--- src/rtl/basic_mux_sel_ctrl_if.sv ---
`default_nettype none
// ============================================================================
// Module  : basic_mux_sel_ctrl_if
// Brief   : Select-control bundle between the external select inputs and the
//           mux address/enable outputs.
// Revision: 1.0 - initial release
// ============================================================================
interface basic_mux_sel_ctrl_if #(
    parameter int ADDR_W = 5
);
    logic              ctrl_ena;
    logic              sel_rst;
    logic              sel_inc;
    logic [ADDR_W-1:0] addr;
    logic              ena;
    logic              settling;

    modport master (
        output ctrl_ena, sel_rst, sel_inc,
        input  addr, ena, settling
    );

    modport slave (
        input  ctrl_ena, sel_rst, sel_inc,
        output addr, ena, settling
    );
endinterface
`default_nettype wire

--- src/rtl/basic_mux_sel_ctrl.sv ---
`default_nettype none
// ============================================================================
// Module  : basic_mux_sel_ctrl
// Brief   : Turns slow select controls into a registered addr/ena pair with a
//           guard window after every change. Option macro: SEL_SYNC_EN.
// Revision: 1.0 - initial release
// ============================================================================
module basic_mux_sel_ctrl #(
    parameter int ADDR_W       = 5,
    parameter int NUM_PROJECTS = 8,
    parameter int GUARD_CYCLES = 4
) (
    input  wire logic               clk,
    input  wire logic               rst,
    basic_mux_sel_ctrl_if.slave     bus
);

    localparam logic [1:0]      S_IDLE         = 2'd0;
    localparam logic [1:0]      S_SETTLE       = 2'd1;
    localparam logic [1:0]      S_ACTIVE       = 2'd2;
    localparam logic [7:0]      c_guard_reload = 8'(GUARD_CYCLES - 1);
    localparam logic [ADDR_W:0] c_num_projects = (ADDR_W+1)'(NUM_PROJECTS);
    localparam logic [ADDR_W-1:0] c_addr_one   = ADDR_W'(1);

    logic w_ctrl_ena;
    logic w_sel_rst;
    logic w_sel_inc;

`ifdef SEL_SYNC_EN
    // Order {ctrl_ena, sel_rst, sel_inc}; sel_inc idles high so release is not an edge
    logic [2:0] r_sync_1;
    logic [2:0] r_sync_2;

    always_ff @(posedge clk) begin
        if (rst) begin
            r_sync_1 <= 3'b001;
            r_sync_2 <= 3'b001;
        end else begin
            r_sync_1 <= {bus.ctrl_ena, bus.sel_rst, bus.sel_inc};
            r_sync_2 <= r_sync_1;
        end
    end

    assign {w_ctrl_ena, w_sel_rst, w_sel_inc} = r_sync_2;
`else
    assign w_ctrl_ena = bus.ctrl_ena;
    assign w_sel_rst  = bus.sel_rst;
    assign w_sel_inc  = bus.sel_inc;
`endif

    logic [1:0]        r_state;
    logic [1:0]        w_state_nxt;
    logic [7:0]        r_cnt;
    logic [7:0]        w_cnt_nxt;
    logic [ADDR_W-1:0] r_addr;
    logic [ADDR_W-1:0] w_addr_nxt;
    logic              r_ena;
    logic              w_ena_nxt;
    logic              r_settling;
    logic              w_settling_nxt;
    logic              r_sel_inc_q;
    logic              w_inc_edge;
    logic              w_change;

    assign w_inc_edge = w_sel_inc & ~r_sel_inc_q;
    assign w_change   = w_ctrl_ena & (w_sel_rst | w_inc_edge);

    always_ff @(posedge clk) begin
        if (rst) begin
            r_state     <= S_IDLE;
            r_cnt       <= 8'd0;
            r_addr      <= '0;
            r_ena       <= 1'b0;
            r_settling  <= 1'b0;
            r_sel_inc_q <= 1'b1;
        end else begin
            r_state     <= w_state_nxt;
            r_cnt       <= w_cnt_nxt;
            r_addr      <= w_addr_nxt;
            r_ena       <= w_ena_nxt;
            r_settling  <= w_settling_nxt;
            r_sel_inc_q <= w_sel_inc;
        end
    end

    always_comb begin
        w_state_nxt = r_state;
        w_cnt_nxt   = r_cnt;
        w_addr_nxt  = r_addr;

        if (w_ctrl_ena) begin
            if (w_sel_rst) begin
                w_addr_nxt = '0;
            end else if (w_inc_edge) begin
                w_addr_nxt = r_addr + c_addr_one;
            end
        end

        if (!w_ctrl_ena) begin
            w_state_nxt = S_IDLE;
            w_cnt_nxt   = 8'd0;
        end else begin
            case (r_state)
                S_IDLE: begin
                    w_state_nxt = S_SETTLE;
                    w_cnt_nxt   = c_guard_reload;
                end
                S_SETTLE: begin
                    if (w_change) begin
                        w_cnt_nxt = c_guard_reload;
                    end else if (r_cnt == 8'd0) begin
                        w_state_nxt = S_ACTIVE;
                    end else begin
                        w_cnt_nxt = r_cnt - 8'd1;
                    end
                end
                S_ACTIVE: begin
                    if (w_change) begin
                        w_state_nxt = S_SETTLE;
                        w_cnt_nxt   = c_guard_reload;
                    end
                end
                default: begin
                    w_state_nxt = S_IDLE;
                    w_cnt_nxt   = 8'd0;
                end
            endcase
        end
    end

    // Outputs follow the next state so ena drops on the same edge addr moves
    always_comb begin
        w_ena_nxt      = (w_state_nxt == S_ACTIVE) && ({1'b0, w_addr_nxt} < c_num_projects);
        w_settling_nxt = (w_state_nxt == S_SETTLE);
    end

    assign bus.addr     = r_addr;
    assign bus.ena      = r_ena;
    assign bus.settling = r_settling;

endmodule
`default_nettype wire

--- src/flat_wrapper.sv ---
// flat-port wrapper written by rule: the top's interface ports become plain ports
module basic_mux_sel_ctrl_flat 
#(
    parameter int ADDR_W       = 5,
    parameter int NUM_PROJECTS = 8,
    parameter int GUARD_CYCLES = 4
)
  (clk, rst, bus_ctrl_ena, bus_sel_rst, bus_sel_inc, bus_addr, bus_ena, bus_settling);
  basic_mux_sel_ctrl_if #(.ADDR_W(ADDR_W)) bus_i ();
  input  wire logic clk;
  input  wire logic rst;
  input wire logic [$bits(bus_i.ctrl_ena)-1:0] bus_ctrl_ena;
  input wire logic [$bits(bus_i.sel_rst)-1:0] bus_sel_rst;
  input wire logic [$bits(bus_i.sel_inc)-1:0] bus_sel_inc;
  output wire logic [$bits(bus_i.addr)-1:0] bus_addr;
  output wire logic [$bits(bus_i.ena)-1:0] bus_ena;
  output wire logic [$bits(bus_i.settling)-1:0] bus_settling;
  assign bus_i.ctrl_ena = bus_ctrl_ena;
  assign bus_i.sel_rst = bus_sel_rst;
  assign bus_i.sel_inc = bus_sel_inc;
  assign bus_addr = bus_i.addr;
  assign bus_ena = bus_i.ena;
  assign bus_settling = bus_i.settling;
  basic_mux_sel_ctrl #(.ADDR_W(ADDR_W), .NUM_PROJECTS(NUM_PROJECTS), .GUARD_CYCLES(GUARD_CYCLES)) u_core (.clk(clk), .rst(rst), .bus(bus_i));
endmodule
--- config.mk ---
export PLATFORM = ihp-sg13g2
export DESIGN_NAME = basic_mux_sel_ctrl_flat
export DESIGN_NICKNAME = d
export VERILOG_FILES = /design/src/rtl/basic_mux_sel_ctrl_if.sv /design/src/rtl/basic_mux_sel_ctrl.sv /design/src/flat_wrapper.sv
export SDC_FILE = /design/constraint.sdc
export NUM_CORES = 1
export LEC_CHECK = 0
export ABC_AREA = 0
export BUFFER_PORTS_ARGS = -buffer_cell sg13g2_buf_2
export CAP_MARGIN = 20
export CORE_AREA = 20 20 83 86
export CTS_CLUSTER_DIAMETER = 120
export DETAILED_ROUTE_END_ITERATION = 10
export DIE_AREA = 0 0 103 106
export GPL_TIMING_DRIVEN = 0
export PLACE_DENSITY = 0.6
export SLEW_MARGIN = 20
export SYNTH_ARGS = -nofsm -noshare
export SYNTH_HDL_FRONTEND = slang
export SYNTH_SLANG_ARGS = --single-unit
--- constraint.sdc ---
create_clock -name clk -period 1.6 [get_ports clk]
set_clock_uncertainty 0.2 [all_clocks]
set_input_delay 0.08 -clock clk [delete_from_list [all_inputs] [get_ports clk]]
set_output_delay 0.08 -clock clk [all_outputs]
set_load 0.01 [all_outputs]
==> results of run 1 <==
==> per-layer routing <==
| metal | wire, µm | track usage [%] | part of all wire (%) | vias up |
|---|---|---|---|---|
| Metal5 | 0 | 0 | 0 | - |
| Metal1 | - | - | - | 428 |
| Metal4 | 48 | 0 | 1.8 | 0 |
| Metal2 | 1440 | 10.3 | 54 | 343 |
| Metal3 | 1150 | 5.63 | 44 | 9 |
==> cell usage in the layout, fill, tap and decap left out, drive strengths merged, types with 4 or more instances in the layout <==
| cell | n |
|---|---|
| a21oi | 7 |
| buf | 21 |
| dfrbpq | 17 |
| dlygate4sd3 | 5 |
| inv | 7 |
| nand2 | 6 |
| nor2 | 13 |
| nor2b | 4 |
| nor3 | 8 |
| o21ai | 11 |
| tiehi | 17 |
==> worst min-delay path, cell delays in order, from the launching register on <==
cell and delay, ps:
dfrbpq_1 210, o21ai_1 50, o21ai_1 40
==> flip-flops by register name, indices dropped and copies added (netlist names) <==
register,count
u_core.bus.settling,1
u_core.r_cnt,8
u_core.r_state,1
u_core.bus.addr,5
u_core.r_sel_inc_q,1
u_core.bus.ena,1
==> per-stage QoR <==
stage	util, %	power (mW)	hold WS, ps	cells	setup slack (ps)
6_report	53.9	0.814	124	142	177
5_1_grt	53.9	0.848	142	142	89.8
4_1_cts	53.5	0.819	127	140	77.3
3_5_place_dp	49.7	0.645	39.3	127	208
3_3_place_gp	49.5	0.644	35.0	126	347
2_1_floorplan	-	0.630	-64.1	115	431
==> what timing repair did <==
action,in CTS,in global routing
gates resized for setup,0,0
hold buffers,5,0
hold endpoints to repair,10,0
endpoints found under the setup margin,0,1
setup buffers,0,2
==> power groups by stage <==
stage	combinational [mW]	clock, mW	sequential, mW
2_1_floorplan	0.0392	0	0.591
3_3_place_gp	0.0536	0	0.591
3_5_place_dp	0.0543	0	0.591
4_1_cts	0.0610	0.177	0.581
5_1_grt	0.0702	0.197	0.580
6_report	0.0629	0.170	0.582
==> kinds of logic (layout without fill, tap and decap cells) <==
group           count (synthesis)  in the layout  synth area share, %
other cells                     1             17                0.439
mux                             1              1                 1.21
buf+inv                         6             33                 3.29
simple gates                   49             49                 28.8
xor+xnor                        3              3                 2.63
flops                          17             17                 50.4
compound gates                 22             22                 13.3
==> layout make-up <==
type | instances | share of cell area [%]
inverter | 4 | 1.07
sequential | 17 | 40.9
multi-input combinational | 75 | 37.3
tie | 17 | 6.07
clock buffer | 5 | 2.23
clock inverter | 3 | 0.803
timing repair buffer | 19 | 9.99
buffer | 2 | 1.61
==> worst max path at each step <==
stage / start / to / slack, ps
floorplan: u_core.bus.settling / u_core.r_cnt[1] / 430
global placement: u_core.r_cnt[0] / u_core.r_cnt[5] / 350
detailed placement: u_core.bus.settling / u_core.r_cnt[1] / 210
CTS: bus_sel_inc / u_core.bus.addr[0] / 80
global route: u_core.bus.settling / u_core.r_cnt[6] / 90
finish: bus_sel_inc / u_core.bus.addr[0] / 180
==> results.md, run 1 <==
- Status: complete, no violations
- Worst path slowest cell: dlygate4sd3_1
- Initial antenna violation count: 0
- Buffers added on ports: 11
- Comb power frac: 7.7%
- Fill cell total of the finished layout: 236
- Synthesis-stage register bit count: 17
- Clk sinks: 17
- Largest net degree at the start of global routing: 9
- Worst Path Arrival: 1310 ps
- Placed Area: 1880 µm²
- Delay of the slowest cell on the worst path: 370 ps
- CP Depth: 7
- Top-count cell post-synth: dfrbpq_1
- CP Buf/Inv Count: 3
- P_leak: 114 nW
- Final setup fails: 0
- Switch share: 17.1%
- Cells on worst reg2reg path: 7
- Dpl hpwl: 1940 µm
- Slew margin rel.: 89.3%
- DIE HEIGHT: 106 µm
- Pre-Repair DR Iteration Count: 4
- Mapped Area: 1650 µm²
- Number of tapcells: 0
- Post-Route WL: 2640 µm
- Fin. Hold Viols: 0
- R2r setup slk: 190 ps
- # IOs: 12
- Yosys top cell by area: dfrbpq_1
- Power per cell area: 400 nW/µm²
- Critical Path, Cell by Cell: dlygate4sd3_1 -> buf_2 -> nor2b_1 -> o21ai_1 -> a21oi_1 -> nor2_1 -> dlygate4sd3_1
- GRT Overall Usage: 3.81%
- Htree depth: 2
- Final min period: 1420 ps
- Beginning of the worst hold path: u_core.r_cnt[5]
- Sw power: 0.139 mW
- Core area: 3770 µm²
- Share of cells above drive strength 1: 17.6%
- Fmax: 703 MHz
- Diodes inserted: 0
- Reg area: 833 µm²
- Routed wire per std cell: 18.6 µm
- Most frequent CP cell: dlygate4sd3_1
- Routability cong.: 0.501
- FP Rows: 16
- Crit Path Class: input port to flop
- CP startpoint kind: input port
- Family with the most delay on the worst path: buffers and inverters
- Commonest cells post-synth: 17 x dfrbpq_1, 13 x nor2_1, 11 x o21ai_1
- Element type at the critical path end: flop
- CTS Buffer Depth: 2
- CTS tree: built
- TritonCTS Buffers: 5
- Ys Warns: 1
- Initial Utilization: 43.8%
- Maximum vdd drop: 3160 µV
- Final instance area: 2030 µm²
- Maxcap violations: 0
- Die area: 10900 µm²
- Layout area overhead: 23.1%
- Hold Crit Depth: 2
- Post-Syn Area per Cell: 16.7 µm²
- Seq/Total Area, Yosys: 50.4%
- Part of the power in registers: 71.4%
- RSZ-0062 raised after global routing: no
- Final ANT Viol Nets: 0
- Via/cell ratio: 5.49
- HP Class: flop to flop
- Setup TNS: 0 ps
- Clock Latency Late Sink: 200 ps
- Slew @ Worst Pin: 269 ps
- Final number of max-transition violations: 0
- Synth area leaders: dfrbpq_1 50%, o21ai_1 6.0%, nor2_1 5.7%
- Clock transition at path regs: 60 ps
- Final period utilization: 89.0%
- Reg2reg end: u_core.r_cnt[5]
- First-pass GRT wire length: 4430 µm
- Worst EP required: 1490 ps
- Worst r2r src: u_core.bus.settling
- Clock group share of total power: 20.8%
- Max-fanout violation count: 0
- Internal: 0.675 mW
- Netlist cell types: 30
- Peak fanout along the critical path: 4
- Via Count: 780
- Synth top area share: 50.4%
- Post-synth top flop: dfrbpq_1
- Die X: 103 µm
- Mapped Cells: 99
- Vias in the first global route: 797
- Multi-input gate area: 758 µm²
- Grt ovf: 0
- DRT iter0 DRCs: 63
- DRC: 0
- Hold Path End: u_core.r_cnt[5]
- Clock root cell: buf_2
- Final net count: 146
Power figures use the tool's default switching activity.
==> inputs of run 2 (changes only) <==
REMOVE_ABC_BUFFERS = 1   (was default)
==> results.md, run 2 (same netlist as run 1, synthesis figures left out) <==
- Initial antenna violation count: 0
- Die area: 10900 µm²
- Clock root cell: buf_2
- Vias in the first global route: 742
- Final hold slack: 125 ps
- GRT Overall Usage: 3.62%
- Worst path slowest cell: dlygate4sd3_1
- Maxcap violations: 0
- Family with the most delay on the worst path: buffers and inverters
- Total design power: 0.807 mW
- Hold Path End: u_core.r_cnt[3]
- Multi-input gate area: 758 µm²
- Largest net degree at the start of global routing: 9
- Clk sinks: 17
- Final min period: 1430 ps
- First-pass GRT wire length: 4250 µm
- Share of cells above drive strength 1: 16.4%
- Clock Latency Late Sink: 190 ps
- Final ANT Viol Nets: 0
- Routability cong.: 0.489
- Htree depth: 2
- # IOs: 12
- Metal3 usage: 5.43%
- Final setup fails: 0
- Diodes inserted: 0
- Fmax: 701 MHz
- Worst r2r src: u_core.bus.settling
- Critical Path, Cell by Cell: dlygate4sd3_1 -> buf_2 -> nand3b_1 -> nor3_1 -> a21oi_1 -> nor2_1 -> dlygate4sd3_1
- Clock transition at path regs: 60 ps
- Pre-Repair DR Iteration Count: 4
- CP Buf/Inv Count: 3
- Fill cell total of the finished layout: 225
- Metal2 usage: 9.52%
- Element type at the critical path end: flop
- Maximum vdd drop: 2380 µV
- Worst EP required: 1470 ps
- Commonest non-fill, non-tap cells in the layout: 17 x dfrbpq_1, 17 x tiehi, 16 x buf_2, 13 x nor2_1, 11 x o21ai_1
- Slew margin rel.: 89.2%
- Final period utilization: 89.1%
- Max-fanout violation count: 0
- Peak fanout along the critical path: 5
- DRT iter0 DRCs: 61
- CTS tree: built
- Delay of the slowest cell on the worst path: 380 ps
- Dpl hpwl: 1980 µm
- Core area: 3770 µm²
- Routed wire per std cell: 18.8 µm
- Die X: 103 µm
- Crit Path Class: input port to flop
- Power per cell area: 403 nW/µm²
- Worst Path Arrival: 1290 ps
- Status: complete, no violations
- CTS resizes: 0
- Via Count: 770
- Final net count: 144
- Initial Utilization: 43.8%
- Max reg flops: 8
- P_leak: 118 nW
- TritonCTS Buffers: 5
- Layout area overhead: 21.1%
- Most flops, register: u_core.r_cnt
- HP Class: flop to flop
- Via/cell ratio: 5.50
- Metal4 Usage GRT: 0.184%
- Busiest grt layer: Metal2
- Number of tapcells: 0
- Cells on worst reg2reg path: 6
- DRC: 0
- Post-Route WL: 2640 µm
- R2r setup slk: 250 ps
- Hold Crit Depth: 2
- Final number of max-transition violations: 0
- Reg area: 833 µm²
- RSZ-0062 raised after global routing: no
- Reg2reg end: u_core.r_cnt[1]
- Most frequent CP cell: dlygate4sd3_1
- DIE HEIGHT: 106 µm
- Grt ovf: 0
- Beginning of the worst hold path: u_core.r_cnt[3]
- CP startpoint kind: input port
- Fin. Hold Viols: 0
- Buffers added on ports: 11
- FP Rows: 16
- Setup TNS: 0 ps
- Slew @ Worst Pin: 271 ps
- CTS Buffer Depth: 2
run 2: changes by cell type in the layout (fill, tap and decap cells not counted), sizes merged:
cell	delta
buf	-2
run 2: metal layers:
| layer | vias to the layer above | routed length, µm |
|---|---|---|
| Metal3 | 16 | 1110 |
| Metal4 | 0 | 71 |
| Metal1 | 422 | - |
| Metal2 | 332 | 1450 |
| Metal5 | - | 0 |
run 2: layout make-up:
type                            instances  share of cell area (%)
Multi-Input combinational cell         75                    37.9
Timing Repair Buffer                   19                    10.2
Sequential cell                        17                    41.6
Tie cell                               17                    6.17
Clock inverter                          3                   0.816
Clock buffer                            5                    2.27
Inverter                                4                    1.09
run 2: how the worst max path moves through the flow:
stage / from / endpoint / slack [ps] / cells after the start
after global placement: u_core.bus.settling / u_core.r_cnt[1] / 320 / 5
after CTS: bus_sel_inc / u_core.bus.addr[0] / 50 / 7
after global routing: bus_ctrl_ena / u_core.bus.addr[0] / 100 / 7
after detailed placement: u_core.bus.settling / u_core.r_cnt[1] / 280 / 6
after floorplan: u_core.bus.settling / u_core.r_cnt[1] / 420 / 5
final: bus_ctrl_ena / u_core.bus.addr[0] / 170 / 7
run 2: worst reg2reg max path, stage delays in order (launching register included):
cell and delay, ps:
dfrbpq_1 220, buf_1 160, nor2b_2 150, nand4_1 190, and3_1 140, o21ai_1 90, a21oi_1 80
run 2: stage by stage:
| step | setup slack, ps | instance area [µm²] | std cells | util (%) |
|---|---|---|---|---|
| 2_1_floorplan | 418 | 1740 | 113 | - |
| 3_3_place_gp | 321 | 1840 | 124 | 48.7 |
| 3_5_place_dp | 277 | 1840 | 125 | 48.8 |
| 4_1_cts | 52.6 | 1990 | 138 | 52.6 |
| 5_1_grt | 100 | 2000 | 140 | 53.0 |
| 6_report | 174 | 2000 | 140 | 53.0 |
run 2: timing repair:
item                       4_1_cts  5_1_grt
hold endpoints to repair        10        0
setup endpoints to repair        0        1
setup buffers                    0        2
hold buffers                     5        0
run 2: power breakdown:
| part | total, mW | internal [mW] | switching [mW] |
|---|---|---|---|
| sequential | 0.582 | 0.577 | 0.00486 |
| combinational | 0.0582 | 0.0268 | 0.0314 |
| clock | 0.166 | 0.0677 | 0.0986 |
| total | 0.807 | 0.672 | 0.135 |
==> inputs of run 3 (changes only) <==
--- a/config.mk
+++ b/config.mk
@@ -6,5 +6,5 @@
 export NUM_CORES = 1
 export LEC_CHECK = 0
-export ABC_AREA = 0
+export ABC_AREA = 1
 export BUFFER_PORTS_ARGS = -buffer_cell sg13g2_buf_2
 export CAP_MARGIN = 20
@@ -14,5 +14,5 @@
 export DIE_AREA = 0 0 103 106
 export GPL_TIMING_DRIVEN = 0
-export PLACE_DENSITY = 0.6
+export PLACE_DENSITY = 0.62
 export REMOVE_ABC_BUFFERS = 1
 export SLEW_MARGIN = 20
==> constraint.sdc (replaced) <==
create_clock -name clk -period 1.6 [get_ports clk]
set_clock_uncertainty 0.2 [all_clocks]
set_input_delay 0.08 -clock clk [delete_from_list [all_inputs] [get_ports clk]]
set_output_delay 0.08 -clock clk [all_outputs]
set_load 0.005 [all_outputs]
==> results.md, run 3 <==
- Peak fanout along the critical path: 8
- FP Rows: 16
- Pre-Repair DR Iteration Count: 4
- Grt ovf: 0
- Most flops, register: u_core.r_cnt
- Via Count: 795
- Layout area overhead: 23.9%
- CTS resizes: 0
- Final ANT Viol Nets: 0
- Yosys top cell by area: dfrbpq_1
- Crit Path Class: flop to flop
- Share of cells above drive strength 1: 13.5%
- Final number of max-transition violations: 0
- Dpl hpwl: 1940 µm
- Final instance area: 2110 µm²
- Routability cong.: 0.473
- Final min period: 1490 ps
- HP Class: flop to flop
- Maxcap violations: 0
- Htree depth: 2
- GRT Overall Usage: 3.79%
- # IOs: 12
- Total design power: 0.854 mW
- Seq/Total Area, Yosys: 48.9%
- Ys Warns: 1
- Fmax: 670 MHz
- DRT iter0 DRCs: 37
- DIE HEIGHT: 106 µm
- Placed Area: 1920 µm²
- Post-Route WL: 2580 µm
- Clock root cell: buf_2
- Mapped Cells: 125
- P_leak: 110 nW
- Synthesis-stage register bit count: 17
- Commonest cells post-synth: 28 x nand2_1, 22 x nor2_1, 19 x inv_1
- Max reg flops: 8
- Most common cell after layout, fill and taps aside: nand2_1
- Diodes inserted: 0
- Die area: 10900 µm²
- Power per cell area: 405 nW/µm²
- Post-Syn Area per Cell: 13.6 µm²
- Synth top area share: 48.9%
- Worst EP required: 1480 ps
- Largest net degree at the start of global routing: 9
- Synth area leaders: dfrbpq_1 49%, nand2_1 12%, nor2_1 9.4%
- Vias in the first global route: 832
- Clk sinks: 17
- Initial antenna violation count: 0
- Max-fanout violation count: 0
- CP startpoint kind: flop
- Worst Path Arrival: 1370 ps
- Post-synth top flop: dfrbpq_1
- Routed wire per std cell: 15.1 µm
- Top-count cell post-synth: nand2_1
- Final period utilization: 93.3%
- Fin. Hold Viols: 0
- Status: complete, no violations
- Commonest non-fill, non-tap cells in the layout: 28 x nand2_1, 22 x inv_1, 22 x nor2_1
- Slew margin rel.: 92.9%
- Initial Utilization: 45.1%
- CTS Buffer Depth: 2
- Number of tapcells: 0
- Mapped Area: 1700 µm²
- Slew @ Worst Pin: 179 ps
- First-pass GRT wire length: 4460 µm
- Die X: 103 µm
- CTS tree: built
- Maximum vdd drop: 3790 µV
- Element type at the critical path end: flop
- Netlist cell types: 21
- Via/cell ratio: 4.65
- Final net count: 175
- DRC: 0
- Core area: 3770 µm²
- Clock transition at path regs: 60 ps
- Buffers added on ports: 11
- Final setup fails: 0
- TritonCTS Buffers: 5
- Clock Latency Late Sink: 190 ps
## run 3: cell types whose count changed after synthesis, moves of 2 or more
| cell | change |
|---|---|
| nor2_2 | +2 |
| a21oi_2 | -2 |
| a22oi_1 | -3 |
| a21oi_1 | +7 |
| nand2_1 | +22 |
| nand3_1 | +3 |
| or4_1 | -2 |
| nor2_1 | +9 |
| nand2_2 | +2 |
| nand3b_1 | -2 |
| nor3_1 | -4 |
| inv_1 | +15 |
| o21ai_1 | -8 |
| and3_1 | -3 |
## run 3: stage by stage
| stage | worst slack (ps) | utilization (%) | TNS (ps) | instances | hold WS [ps] |
|---|---|---|---|---|---|
| after floorplan | 301 | - | 0 | 140 | -64.1 |
| after detailed placement | 66.8 | 50.8 | 0 | 154 | 48.4 |
| after global placement | 134 | 50.2 | 0 | 151 | 49.0 |
| after CTS | 55.0 | 55.4 | 0 | 169 | 117 |
| after global routing | -31.7 | 55.9 | -97.9 | 171 | 130 |
| final | 107 | 55.9 | 0 | 171 | 113 |
## run 3: timing repair
action	4_1_cts	5_1_grt
setup buffers	0	2
hold buffers	7	0
setup endpoints to repair	0	8
endpoints found under the hold margin	9	0
## run 3: power breakdown
group | total [mW] | switching, mW | internal [mW]
clock | 0.170 | 0.102 | 0.0677
combinational | 0.0911 | 0.0514 | 0.0396
sequential | 0.593 | 0.00711 | 0.586
total | 0.854 | 0.160 | 0.694
## run 3: final timing paths
path | from | end | slack (ps) | depth (start not counted)
setup / recovery | u_core.r_cnt[0] | u_core.r_cnt[7] | 110 | 10
hold / removal | u_core.bus.addr[2] | u_core.bus.addr[2] | 110 | 2
setup reg to reg | u_core.r_cnt[0] | u_core.r_cnt[7] | 110 | 10
hold reg to reg | u_core.bus.addr[2] | u_core.bus.addr[2] | 110 | 2
## run 3: worst max-delay path, stage by stage (launching register included)
cell and delay (ps):
dfrbpq_1 230, nor2_2 100, nand4_1 110, buf_2 120, nor3_2 120, nand3_1 140, nand2_2 50, buf_1 170
nand2_1 80, nand2_1 40, nor2_1 40
## run 3: final cells by class
cell class	count	area (µm²)
clock buffers	5	45.4
repair buffers	23	252
clock inverters	3	16.3
inverters	20	111
multi-input cells	86	728
tie cells	17	123
flip-flops and latches	17	833
fillers	226	1670
## run 3: per-layer routing
layer | GRT usage (%) | up-vias | routed length, µm
Metal1 | - | 474 | -
Metal2 | 10.3 | 317 | 1540
Metal3 | 5.56 | 4 | 1010
Metal4 | 0 | 0 | 33
Metal5 | 0 | - | 0
## run 3: kinds of logic (layout without fill, tap and decap cells)
logic type      after synthesis  in the layout  share of synthesized area, %
other cells                   1             17                         0.426
xor+xnor                      2              2                          1.71
simple gates                 68             68                          32.3
compound gates               16             16                          8.74
flops                        17             17                          48.9
buf+inv                      21             51                          7.89
